==> config.mk <==
export PLATFORM = ihp-sg13g2
export DESIGN_NAME = register_renew_dispatcher_flat
export DESIGN_NICKNAME = d
export VERILOG_FILES = /design/src/rtl/regmgr_pkg.sv /design/src/rtl/register_renew_dispatcher_if.sv /design/src/rtl/renew_lane_tracker.sv /design/src/rtl/register_renew_dispatcher.sv /design/src/flat_wrapper.sv
export SDC_FILE = /design/constraint.sdc
export NUM_CORES = 1
export LEC_CHECK = 0
export ABC_AREA = 0
export BUFFER_PORTS_ARGS = -buffer_cell sg13g2_buf_2
export CAP_MARGIN = 40
export CORE_ASPECT_RATIO = 0.7
export CORE_UTILIZATION = 38
export CTS_CLUSTER_DIAMETER = 50
export DETAILED_ROUTE_END_ITERATION = 8
export SLEW_MARGIN = 20
export SYNTH_ARGS = -nofsm -noshare
export SYNTH_HDL_FRONTEND = slang
export SYNTH_SLANG_ARGS = --single-unit
==> constraint.sdc <==
create_clock -name clk -period 2.5 [get_ports clk]
set_input_delay 0.25 -clock clk [delete_from_list [all_inputs] [get_ports clk]]
set_output_delay 0.25 -clock clk [all_outputs]
set_load 0.02 [all_outputs]
==> src/rtl/regmgr_pkg.sv <==
// rtl/regmgr_pkg.sv - shared types and constants for the register-renew dispatcher
// Contents:
//   lane_state_t  per-processor lane tracking state
//   top_state_t   dispatcher state (normal issue, draining, waiting for sync)
//   LANE_MAIN/LANE_SUB  encoding of issue_proc
package regmgr_pkg;

  typedef enum logic [1:0] {
    LANE_IDLE = 2'd0,
    LANE_ARM  = 2'd1,
    LANE_BUSY = 2'd2
  } lane_state_t;

  typedef enum logic [1:0] {
    RUN       = 2'd0,
    DRAIN     = 2'd1,
    SYNC_WAIT = 2'd2
  } top_state_t;

  localparam logic LANE_MAIN = 1'b0;
  localparam logic LANE_SUB  = 1'b1;

endpackage

==> src/rtl/register_renew_dispatcher_if.sv <==
// rtl/register_renew_dispatcher_if.sv - work-item issue handshake between manager and dispatcher
// Signals:
//   issue_valid  manager offers a work item
//   issue_rd     destination register of the item
//   issue_ready  dispatcher accepts the item this cycle
//   issue_proc   lane of the last booted item (0 = main, 1 = sub)
// Modports: master = manager side, slave = dispatcher side.
interface register_renew_dispatcher_if #(
  parameter int REG_CTN_WIDTH = 5
);
  logic                     issue_valid;
  logic [REG_CTN_WIDTH-1:0] issue_rd;
  logic                     issue_ready;
  logic                     issue_proc;

  modport master (output issue_valid, issue_rd, input issue_ready, issue_proc);
  modport slave  (input issue_valid, issue_rd, output issue_ready, issue_proc);
endinterface

==> src/rtl/renew_lane_tracker.sv <==
// rtl/renew_lane_tracker.sv - follows one processor lane from boot until its register leaves the table
// Ports:
//   clk, rst_n  clock, asynchronous active-low reset
//   boot        lane is booted this cycle (only honoured from LANE_IDLE)
//   rd          register captured on boot
//   reg_table   processing register table
//   state       lane state
//   lane_rd     register currently owned by the lane
module renew_lane_tracker
  import regmgr_pkg::*;
#(
  parameter int REGISTER_AMOUNT = 32,
  parameter int REG_CTN_WIDTH   = $clog2(REGISTER_AMOUNT)
) (
  input  logic                       clk,
  input  logic                       rst_n,
  input  logic                       boot,
  input  logic [REG_CTN_WIDTH-1:0]   rd,
  input  logic [0:REGISTER_AMOUNT-1] reg_table,
  output lane_state_t                state,
  output logic [REG_CTN_WIDTH-1:0]   lane_rd
);

  always_ff @(posedge clk or negedge rst_n) begin
    if (!rst_n) begin
      state   <= LANE_IDLE;
      lane_rd <= '0;
    end else begin
      case (state)
        LANE_IDLE: begin
          if (boot) begin
            state   <= LANE_ARM;
            lane_rd <= rd;
          end
        end
        // The table bit is not set yet in the cycle right after the boot
        // pulse, so skip one cycle before watching it.
        LANE_ARM:  state <= LANE_BUSY;
        LANE_BUSY: if (!reg_table[lane_rd]) state <= LANE_IDLE;
        default:   state <= LANE_IDLE;
      endcase
    end
  end

endmodule

==> src/rtl/register_renew_dispatcher.sv <==
// rtl/register_renew_dispatcher.sv - picks a free processor lane per work item and runs sync handshake
// Ports:
//   clk, rst_n                       clock, asynchronous active-low reset
//   issue (slave)                    work-item handshake, issue_proc reports last booted lane
//   processor_idle_1/2               processor idle flags
//   processing_register_table        registers currently being renewed
//   synchronized_processors          both processors report synchronized
//   boot_renew_register_1/2          one-cycle boot pulses
//   register_num                     register of the current boot pulse
//   sync_request                     request a synchronization (honoured only in RUN)
//   sync_done / sync_error           one-cycle result pulses
//   busy                             a lane is tracking or a sync is in progress
module register_renew_dispatcher
  import regmgr_pkg::*;
#(
  parameter int REGISTER_AMOUNT = 32,
  parameter int REG_CTN_WIDTH   = $clog2(REGISTER_AMOUNT),
  parameter int SYNC_TIMEOUT    = 1024
) (
  input  logic                       clk,
  input  logic                       rst_n,
  register_renew_dispatcher_if.slave issue,
  input  logic                       processor_idle_1,
  input  logic                       processor_idle_2,
  input  logic [0:REGISTER_AMOUNT-1] processing_register_table,
  input  logic                       synchronized_processors,
  output logic                       boot_renew_register_1,
  output logic                       boot_renew_register_2,
  output logic [REG_CTN_WIDTH-1:0]   register_num,
  input  logic                       sync_request,
  output logic                       sync_done,
  output logic                       sync_error,
  output logic                       busy
);

  localparam int CNT_W = (SYNC_TIMEOUT > 1) ? $clog2(SYNC_TIMEOUT) : 1;
  localparam logic [CNT_W-1:0] CNT_LAST = CNT_W'(SYNC_TIMEOUT - 1);

  top_state_t               top_state;
  logic [CNT_W-1:0]         sync_count;
  lane_state_t              lane_state [2];
  logic [REG_CTN_WIDTH-1:0] lane_rd    [2];
  logic [1:0]               proc_idle;
  logic [1:0]               lane_free;
  logic [1:0]               lane_hit;
  logic [1:0]               lane_boot;
  logic                     hazard;
  logic                     rd_zero;
  logic                     accept;

  assign proc_idle = {processor_idle_2, processor_idle_1};

  for (genvar g = 0; g < 2; g++) begin : g_lane
    renew_lane_tracker #(
      .REGISTER_AMOUNT(REGISTER_AMOUNT),
      .REG_CTN_WIDTH  (REG_CTN_WIDTH)
    ) u_lane (
      .clk      (clk),
      .rst_n    (rst_n),
      .boot     (lane_boot[g]),
      .rd       (issue.issue_rd),
      .reg_table(processing_register_table),
      .state    (lane_state[g]),
      .lane_rd  (lane_rd[g])
    );
  end

  always_comb begin
    rd_zero = (issue.issue_rd == '0);
    for (int i = 0; i < 2; i++) begin
      lane_free[i] = (lane_state[i] == LANE_IDLE) && proc_idle[i];
      lane_hit[i]  = (lane_state[i] != LANE_IDLE) && (lane_rd[i] == issue.issue_rd);
    end
    hazard = processing_register_table[issue.issue_rd] || (|lane_hit);
    // rst_n keeps ready low while reset is held; the top FSM already sits
    // in RUN during reset, so it would otherwise advertise acceptance.
    issue.issue_ready = rst_n && (top_state == RUN) && !hazard && ((|lane_free) || rd_zero);
    accept = issue.issue_valid && issue.issue_ready;
    // Register 0 is accepted and dropped. Lane 1 has priority; when it is
    // not free, acceptance of a non-zero register implies lane 2 is free.
    lane_boot[0] = accept && !rd_zero && lane_free[0];
    lane_boot[1] = accept && !rd_zero && !lane_free[0];
    busy = (top_state != RUN) || (lane_state[0] != LANE_IDLE) || (lane_state[1] != LANE_IDLE);
  end

  always_ff @(posedge clk or negedge rst_n) begin
    if (!rst_n) begin
      top_state             <= RUN;
      sync_count            <= '0;
      sync_done             <= 1'b0;
      sync_error            <= 1'b0;
      boot_renew_register_1 <= 1'b0;
      boot_renew_register_2 <= 1'b0;
      register_num          <= '0;
      issue.issue_proc      <= LANE_MAIN;
    end else begin
      boot_renew_register_1 <= lane_boot[0];
      boot_renew_register_2 <= lane_boot[1];
      sync_done             <= 1'b0;
      sync_error            <= 1'b0;
      if (|lane_boot) begin
        register_num     <= issue.issue_rd;
        issue.issue_proc <= lane_boot[1] ? LANE_SUB : LANE_MAIN;
      end
      case (top_state)
        RUN: if (sync_request) top_state <= DRAIN;
        DRAIN: begin
          if ((lane_state[0] == LANE_IDLE) && (lane_state[1] == LANE_IDLE)) begin
            top_state  <= SYNC_WAIT;
            sync_count <= '0;
          end
        end
        SYNC_WAIT: begin
          if (synchronized_processors) begin
            sync_done <= 1'b1;
            top_state <= RUN;
          end else if (sync_count == CNT_LAST) begin
            sync_error <= 1'b1;
            top_state  <= RUN;
          end else begin
            sync_count <= sync_count + CNT_W'(1);
          end
        end
        default: top_state <= RUN;
      endcase
    end
  end

endmodule

==> src/flat_wrapper.sv <==
// flat-port wrapper written by rule: the top's interface ports become plain ports
module register_renew_dispatcher_flat import regmgr_pkg::*;
#(
  parameter int REGISTER_AMOUNT = 32,
  parameter int REG_CTN_WIDTH   = $clog2(REGISTER_AMOUNT),
  parameter int SYNC_TIMEOUT    = 1024
)
  (clk, rst_n, processor_idle_1, processor_idle_2, processing_register_table, synchronized_processors, boot_renew_register_1, boot_renew_register_2, register_num, sync_request, sync_done, sync_error, busy, issue_issue_valid, issue_issue_rd, issue_issue_ready, issue_issue_proc);
  register_renew_dispatcher_if #(.REG_CTN_WIDTH(REG_CTN_WIDTH)) issue_i ();
  input  logic clk;
  input  logic rst_n;
  input  logic processor_idle_1;
  input  logic processor_idle_2;
  input  logic [0:REGISTER_AMOUNT-1] processing_register_table;
  input  logic synchronized_processors;
  output logic boot_renew_register_1;
  output logic boot_renew_register_2;
  output logic [REG_CTN_WIDTH-1:0] register_num;
  input  logic sync_request;
  output logic sync_done;
  output logic sync_error;
  output logic busy;
  input wire logic [$bits(issue_i.issue_valid)-1:0] issue_issue_valid;
  input wire logic [$bits(issue_i.issue_rd)-1:0] issue_issue_rd;
  output wire logic [$bits(issue_i.issue_ready)-1:0] issue_issue_ready;
  output wire logic [$bits(issue_i.issue_proc)-1:0] issue_issue_proc;
  assign issue_i.issue_valid = issue_issue_valid;
  assign issue_i.issue_rd = issue_issue_rd;
  assign issue_issue_ready = issue_i.issue_ready;
  assign issue_issue_proc = issue_i.issue_proc;
  register_renew_dispatcher #(.REGISTER_AMOUNT(REGISTER_AMOUNT), .REG_CTN_WIDTH(REG_CTN_WIDTH), .SYNC_TIMEOUT(SYNC_TIMEOUT)) u_core (.clk(clk), .rst_n(rst_n), .issue(issue_i), .processor_idle_1(processor_idle_1), .processor_idle_2(processor_idle_2), .processing_register_table(processing_register_table), .synchronized_processors(synchronized_processors), .boot_renew_register_1(boot_renew_register_1), .boot_renew_register_2(boot_renew_register_2), .register_num(register_num), .sync_request(sync_request), .sync_done(sync_done), .sync_error(sync_error), .busy(busy));
endmodule
==> metrics, run 1 <==
status complete, no violations; Placer Congestion 0.499; drt total wl about 9100 um; CTS max path bufs 2; Area Growth Syn to Fin 9.70%; worst skew pair latency between 0.2 and 0.25 ns; total inserted antenna cells 0; Final Max Tran Viols 0; vias per cell 6.58; drt first pass iters 4; fin crit share between 70 and 80%; clk slew on worst S/H paths 0.04 ns; top-level I/O count 56; initial antenna violation count 0; Post-CTS Setup Bufs 0; flop2flop setup slack ~0.90 ns; P_leak 454 nW; TritonCTS Buffers 9; Syn Inst Count 228; Pwr per Cell Area about 430 nW/um^2; Util after Layout between 40% and 50%; commonest non-fill, non-tap cell in the layout buf_2; die width between 150 and 200 um; Die Y about 130 um; r2r endpoint u_core.register_num[3]; final hold violations 0; initial core utilization between 30% and 40%; main flop type after synthesis dfrbpq_1; # Taps 0; ranking of synthesized cells by area dfrbpq_1 38%, mux4_1 18%, mux2_1 8.5%; # setup viols final 0; Max Freq ~0.55 GHz; CP required approximately 2.6 ns; clk_skew 0.00730 ns; share of cells above drive strength 1 25.1%; Period minus WS final approximately 1.8 ns; final antenna-violating net count 0; Cells after DPL roughly 290; H-tree Lvls 3; Hold Path Stages 3; hpwl dp 7370 um; Hold-fix buffers, CTS 0; max-cap violation count 0; Die ar. about 21000 um^2; startpoint types input pin; unrepaired setup endpoints after global routing no; WP data arrival 1.91 ns; worst-path maximum fanout 8; vias in the first global route ~2200; min-delay worst type in2reg; post_cts resized 0; Hold Crit Endpoint u_core.sync_done; Routed WL per cell 30.5 um; max-fanout violation count 0; FF+latch count, synth 36; crit path kind in2reg; core area between 10000 and 15000 um^2; area share of the largest cell type after synthesis between 30 and 40%; HP Start synchronized_processors; worst slew pin tran around 0.43 ns; Synth area leader dfrbpq_1; Critical Path End Type flip-flop; TNS Setup 0 ns; largest net degree at the start of global routing 9; syn avg cell area ~21 um^2; DR vias roughly 2000; synth warn 1; first-pass GRT wire length around 14000 um; GRT Total Usage between 5 and 6%; port buffer count between 50 and 60; Non-Filler Instances about 300; reg2reg path depth 6; CTS tree built; Seq/Total Area, Yosys between 30% and 40%; synth unique cells 36; drt initial violations 97; Site Rows 24; slew margin rel. 82.9%; Mapped Area approximately 4700 um^2; commonest cells after routing, fill and taps aside 55 x buf_2, 36 x dfrbpq_1, 22 x mux4_1, 22 x mux2_1, 18 x buf_1; final hold slack around 0.22 ns; VDD IR max approximately 3500 uV; DRC viols 0; Layout Nets 341; Root Buffer buf_4; Net Count, Synth around 270; CTS Sinks 36; Overflow after GRT 0; Reg2Reg Launch Point u_core.g_lane[0].u_lane.lane_rd[3]
==> sequential cells by signal, summed over array words and instances, names as in the netlist <==
signal / flops
u_core.issue.issue_proc: 1
u_core.g_lane.u_lane.state: 4
u_core.g_lane.u_lane.lane_rd: 10
u_core.top_state: 2
u_core.boot_renew_register_1: 1
u_core.register_num: 5
u_core.sync_error: 1
u_core.sync_count: 10
u_core.boot_renew_register_2: 1
u_core.sync_done: 1
==> synthesized netlist by cell type, types with 2 or more instances <==
cell,n
nor4_1,7
nand4_1,3
nand2b_1,8
nor2b_1,7
nand3b_1,3
buf_2,2
buf_8,2
mux4_1,22
nor3_1,4
a22oi_1,2
a21o_1,3
xor2_1,10
nand2_2,3
nor2_1,13
dfrbpq_1,36
buf_1,3
buf_16,4
nand3_1,3
mux2_1,22
and4_1,5
mux2_2,5
inv_1,11
a21oi_1,10
or2_1,2
and3_1,2
nand2_1,8
buf_4,4
and2_1,2
o21ai_1,15
==> worst max-delay path by stage <==
stage / from / endpoint / slack, ns / depth (start not counted)
6_report: issue_issue_rd[0] / u_core.register_num[3] / 0.69 / 9
5_1_grt: issue_issue_rd[0] / u_core.register_num[3] / 0.55 / 9
4_1_cts: issue_issue_rd[2] / issue_issue_ready / 0.70 / 9
3_5_place_dp: issue_issue_rd[2] / u_core.register_num[1] / 0.47 / 8
3_3_place_gp: issue_issue_rd[2] / u_core.register_num[1] / 0.49 / 8
2_1_floorplan: issue_issue_rd[3] / u_core.register_num[0] / 1.11 / 8
==> report_power, final <==
part           internal, mW  switching (mW)
Clock                 0.137           0.133
Sequential            0.991           0.143
Combinational         0.502           0.323
Total                  1.63           0.600
==> logic make-up (layout without fill, tap and decap cells) <==
| family | Yosys count | count (layout) | synth area share, % |
|---|---|---|---|
| simple gates | 74 | 74 | 15.6 |
| flops | 36 | 36 | 37.6 |
| compound gates | 32 | 32 | 6.72 |
| mux | 49 | 49 | 28.5 |
| xor+xnor | 11 | 11 | 3.40 |
| buf+inv | 26 | 97 | 8.23 |
==> layout make-up <==
| class | count | area [um^2] |
|---|---|---|
| Clock buffer | 9 | 131 |
| Sequential cell | 36 | 1760 |
| Clock inverter | 4 | 21.8 |
| Fill cell | 738 | 6870 |
| Timing Repair Buffer | 73 | 630 |
| Inverter | 11 | 59.9 |
| Multi-Input combinational cell | 166 | 2540 |
==> stage by stage <==
step	setup slack (ns)	cell area (um^2)	total power [mW]
after floorplan	1.11	4690	1.76
after global placement	0.486	5000	1.96
after detailed placement	0.472	5000	1.97
after CTS	0.704	5150	2.24
after global routing	0.548	5150	2.34
final	0.693	5150	2.23
==> critical path, cell delays in order <==
cell,delay (ns)
buf_2,0.11
buf_1,0.13
buf_1,0.20
nand2b_1,0.11
nor2_1,0.09
nor4_1,0.07
nor4_2,0.28
nand4_1,0.45
mux2_1,0.22
==> layer usage <==
layer / routed length, um / part of all wire (%) / track usage [%]
Metal5: 3 / 0.033 / 0
Metal4: 67 / 0.74 / 0
Metal3: 4600 / 50 / 11.0
Metal2: 4440 / 49 / 13.2
(Power assumes the default switching activity.)
==> run 2: changes to the inputs <==
Clock period 2.5 ns to 1.65 ns, I/O delays scaled along.
==> run 2 against run 1 <==
Net effect:
- utilization rose by 0.75 points
- final area rose by 1.8%
- worst hold slack got worse by 0.093 ns
- total power rose by 53%
==> metrics, run 2 (synthesized netlist as in run 1, its figures left out) <==
flop2flop setup slack ~0.19 ns; CP required 1.48 ns; Largest regs u_core.g_lane.u_lane.lane_rd: 10 flops, u_core.sync_count: 10 flops, u_core.register_num: 5 flops; Reg2Reg Launch Point u_core.g_lane[0].u_lane.lane_rd[2]; commonest cells after routing, fill and taps aside 57 x buf_2, 36 x dfrbpq_1, 22 x mux4_1, 22 x mux2_1, 22 x buf_1; TritonCTS Buffers 9; Sw Share ~27%; total power 3.41 mW; min-delay worst type in2reg; H-tree Lvls 3; largest net degree at the start of global routing 9; pre-CTS WS -0.0784 ns; initial antenna violation count 0; final antenna-violating net count 0; crit-path cells buf_2 > buf_1 > buf_1 > nor3_1 > nor4_1 > nor4_2 > buf_1 > and2_1 > buf_2; combinational share of power between 30% and 40%; Die Y 128 um; Overflow after GRT 0; Crit path max-delay family buffers and inverters; share of cells above drive strength 1 about 26%; fin area approximately 5200 um^2; area of the multi-input gates ~2500 um^2; Site Rows 24; drt first pass iters 4; Fillers a little over 700; worst skew pair latency approximately 0.23 ns; Area after DPL 5070 um^2; slowest CP cell nor4_2; TNS Setup 0 ns; Die ar. approximately 21000 um^2; Root Buffer buf_4; first-pass GRT wire length about 15000 um; WP data arrival between 1 and 1.5 ns; max-cap violation count 0; unrepaired setup endpoints after global routing no; Routed WL per cell approximately 30 um; Hold Path Stages 3; r2r endpoint u_core.g_lane[0].u_lane.state[1]; drt total wl around 9400 um; worst-path maximum fanout 7; Sequential Power Share around 49%; VDD IR max approximately 3700 uV; Final Max Tran Viols 0; P_leak roughly 450 nW; Clock power frac between 10% and 20%; Metal4 WL post-DR approximately 40 um; Max Freq between 0.6 and 0.7 GHz; Hold-fix buffers, CTS 0; slew margin rel. between 80% and 90%; commonest non-fill, non-tap cell in the layout buf_2; Hold Crit Endpoint u_core.sync_done; total inserted antenna cells 0; final setup margin between 0.15 and 0.2 ns; worst slew pin tran around 0.41 ns; startpoint types input pin; Psw between 0.9 and 1 mW; status complete, no violations; routed wl Metal3 about 4700 um; Layout Nets 350; slowest cell delay on critical path 0.17 ns; Pint roughly 2.5 mW; top-level I/O count 56; CTS max path bufs 2; drt initial violations 101; initial core utilization 39.1%; cell mode on critical path buf_1; vias per cell 6.56; Critical path buffers and inverters 5; vias in the first global route roughly 2200; clk_skew roughly 0.013 ns; Critical Path End Type output port; core area ~12000 um^2; GRT Total Usage between 6 and 7%; CTS tree built; Placer Congestion approximately 0.51; Period minus WS final approximately 1.5 ns; # setup viols final 0; crit path kind in2out; reg2reg path depth 6; HP Start synchronized_processors; clk slew on worst S/H paths ~0.04 ns; fin crit share ~90%; hpwl dp between 7000 and 8000 um; register area 1760 um^2; CTS Sinks 36; max-fanout violation count 0; Pwr per Cell Area about 650 nW/um^2; port buffer count between 50 and 60; # Taps 0; Area Growth Syn to Fin 11.6%; final hold violations 0; final hold slack 0.128 ns; DRC viols 0; DR vias just over 2000; die width 168 um; Metal2 WL approximately 4700 um
-- run 2: per-stage QoR --
stage / util, % / instances
global placement: 42.2 / 294
detailed placement: 42.2 / 294
CTS: 43.5 / 307
finish: 43.6 / 308
floorplan: - / 228
global route: 43.6 / 308
-- run 2: worst max-delay path by stage --
stage,from,slack (ns),end,cells after the start
3_3_place_gp,issue_issue_rd[2],-0.001,u_core.register_num[2],8
6_report,issue_issue_rd[2],0.17,issue_issue_ready,9
3_5_place_dp,issue_issue_rd[2],-0.08,u_core.register_num[3],8
2_1_floorplan,issue_issue_rd[3],0.35,u_core.register_num[0],8
5_1_grt,issue_issue_rd[2],0.04,issue_issue_ready,9
4_1_cts,u_core.g_lane[0].u_lane.state[1],0.06,u_core.register_num[3],6
-- run 2: layer usage --
metal / track usage (%) / up-vias / part of all wire (%)
Metal3: 11.0 / 15 / 50
Metal1: - / 1057 / -
Metal5: 0 / - / 0
Metal2: 14.1 / 949 / 50
Metal4: 0 / 0 / 0.42
-- run 2: area by class of cell --
cell class                 count  share of cell area, %
sequential                    36                   33.7
clock buffer                   9                   2.49
multi-input combinational    166                   48.5
clock inverter                 4                  0.416
timing repair buffer          82                   13.7
inverter                      11                   1.14
-- run 2: power by group through the flow --
stage	clock, mW	sequential, mW	combinational [mW]
after detailed placement	0	1.67	1.33
after floorplan	0	1.64	1.04
after CTS	0.425	1.66	1.33
final	0.415	1.66	1.33
after global routing	0.454	1.69	1.43
after global placement	0	1.68	1.32
-- run 2: worst reg2reg max path: stages (launching register included) --
cell      delay, ns
dfrbpq_1       0.21
buf_1          0.35
mux4_1         0.32
mux2_1         0.14
mux4_1         0.21
nand3_1        0.05
o21ai_1        0.04
-- run 2: timing repair --
item	4_1_cts	5_1_grt
hold endpoints to repair	0	0
resized for setup	0	0
setup buffers	0	1
endpoints found under the setup margin	0	6
==> run 3: changes to the inputs <==
Clock period 1.65 ns to 1.7 ns, I/O delays scaled along.
==> run 3 against run 2 <==
Net effect:
- wire length is 1.1% lower
- non-clock buffer count fell by 3
- utilization fell by 0.20 points
- register-to-register slack worse by 0.06 ns
- clock skew fell by 0.0081 ns
- sequential cell count stayed put
- largest cell class unchanged
- count of clock-buffer cells in the layout unchanged
- via count decreased by 1.2%
- total power shrank 3.2%
- worst hold slack better by 0.0067 ns
- critical path type is now reg2reg
==> metrics, run 3 (synthesized netlist as in run 1, its figures left out) <==
CP required roughly 1.8 ns; Root Buffer buf_4; drt total wl 9320 um; commonest non-fill, non-tap cell in the layout buf_2; initial core utilization about two fifths; vias per cell approximately 6.5; largest net degree at the start of global routing 9; P_leak roughly 450 nW; CTS max path bufs 2; Sequential Power Share approximately half; drt first pass iters 4; Pwr per Cell Area 633 nW/um^2; combinational share of power approximately 39%; Area Growth Syn to Fin 11.1%; clk_skew around 0.0044 ns; status complete, no violations; Die Y about 130 um; Largest regs u_core.g_lane.u_lane.lane_rd: 10 flops, u_core.sync_count: 10 flops, u_core.register_num: 5 flops; total inserted antenna cells 0; Sw Share a little over a quarter; share of cells above drive strength 1 a little over a quarter; vias in the first global route 2148; top-level I/O count 56; final hold violations 0; die width around 170 um; TritonCTS Buffers 9; Site Rows 24; core area 12000 um^2; max-fanout violation count 0; Critical Path End Type flip-flop; CTS Sinks 36; startpoint types flip-flop; commonest cells after routing, fill and taps aside 59 x buf_2, 36 x dfrbpq_1, 22 x mux4_1, 22 x mux2_1, 19 x buf_1; # setup viols final 0; port buffer count 55; Final Max Tran Viols 0; Hold-fix buffers, CTS 0; Die ar. around 21000 um^2; Max Freq about 0.64 GHz; worst slew pin tran between 0.4 and 0.5 ns; fin crit share 92.5%; Routed WL per cell between 30 and 40 um; H-tree Lvls 3; DRC viols 0; clk slew on worst S/H paths 0.04 ns; fin area about 5200 um^2; Post-CTS Setup Bufs 0; Layout Nets 347; DR vias around 2000; WP data arrival ~1.7 ns; post_cts resized 0; # Taps 0; Overflow after GRT 0; Pint between 2 and 2.5 mW; min-delay worst type in2reg; hpwl dp 7590 um; crit path kind reg2reg; Util after Layout 43.4%; Clock power frac around an eighth; VDD IR max 5520 uV; unrepaired setup endpoints after global routing no; Period minus WS final roughly 1.6 ns; Placer Congestion ~0.51; CTS tree built; worst skew pair latency between 0.2 and 0.25 ns; slew margin rel. between 80% and 90%; first-pass GRT wire length approximately 14000 um; GRT Total Usage roughly 6%; max-cap violation count 0; drt initial violations 85; Area after DPL ~5000 um^2; worst-path maximum fanout 6; initial antenna violation count 0; Psw roughly 0.89 mW; final antenna-violating net count 0
[run 3: changes by cell type in the layout (fill, tap and decap cells not counted)]
cell	before	now
buf_2	57	59
buf_8	0	1
buf_1	22	19
buf_4	12	9
[run 3: layout make-up]
class	count	area, um^2
sequential	36	1760
clock buffer	9	131
multi-input combinational	166	2540
inverter	11	59.9
clock inverter	4	21.8
fill	733	6800
timing repair buffer	79	697
[run 3: final timing paths]
check / start / to / slack [ns] / depth (start not counted)
max reg2reg: u_core.g_lane[1].u_lane.state[1] / u_core.register_num[1] / 0.13 / 6
min reg2reg: u_core.top_state[1] / u_core.top_state[0] / 0.30 / 1
min in group asynchronous: rst_n / u_core.sync_count[3] / 0.16 / 1
max in group asynchronous: rst_n / u_core.g_lane[0].u_lane.lane_rd[0] / 1.01 / 3
max: u_core.g_lane[1].u_lane.state[1] / u_core.register_num[1] / 0.13 / 6
min: synchronized_processors / u_core.sync_done / 0.13 / 3
[run 3: routing by layer]
layer	up-vias	wire length [um]	GRT usage, %	part of all wire, %
Metal1	1049	-	-	-
Metal2	914	4560	13.4	49
Metal3	34	4620	10.8	50
Metal4	0	135	0	1.4
Metal5	-	0	0	0
[run 3: critical path, stage by stage, from the launching register on]
cell	delay [ns]
dfrbpq_1	0.21
nor2_1	0.13
a22oi_1	0.10
a221oi_1	0.23
and2_1	0.16
nand4_1	0.40
mux2_1	0.23
[run 3: power by group through the flow]
stage	clock [mW]	combinational [mW]	sequential [mW]
2_1_floorplan	0	1.01	1.59
3_3_place_gp	0	1.27	1.64
3_5_place_dp	0	1.27	1.64
4_1_cts	0.407	1.28	1.63
5_1_grt	0.446	1.36	1.65
6_report	0.400	1.27	1.63
[run 3: per-stage QoR]
stage          hold slack, ns  setup WS (ns)  cells  power [mW]  TNS [ns]
6_report                0.135          0.128    305        3.30         0
5_1_grt                 0.126         0.0178    305        3.46         0
4_1_cts                 0.129          0.105    305        3.31         0
3_5_place_dp            0.279        -0.0528    292        2.91    -0.208
3_3_place_gp            0.280       -0.00323    292        2.90   -0.0150
2_1_floorplan           0.262          0.392    228        2.60         0
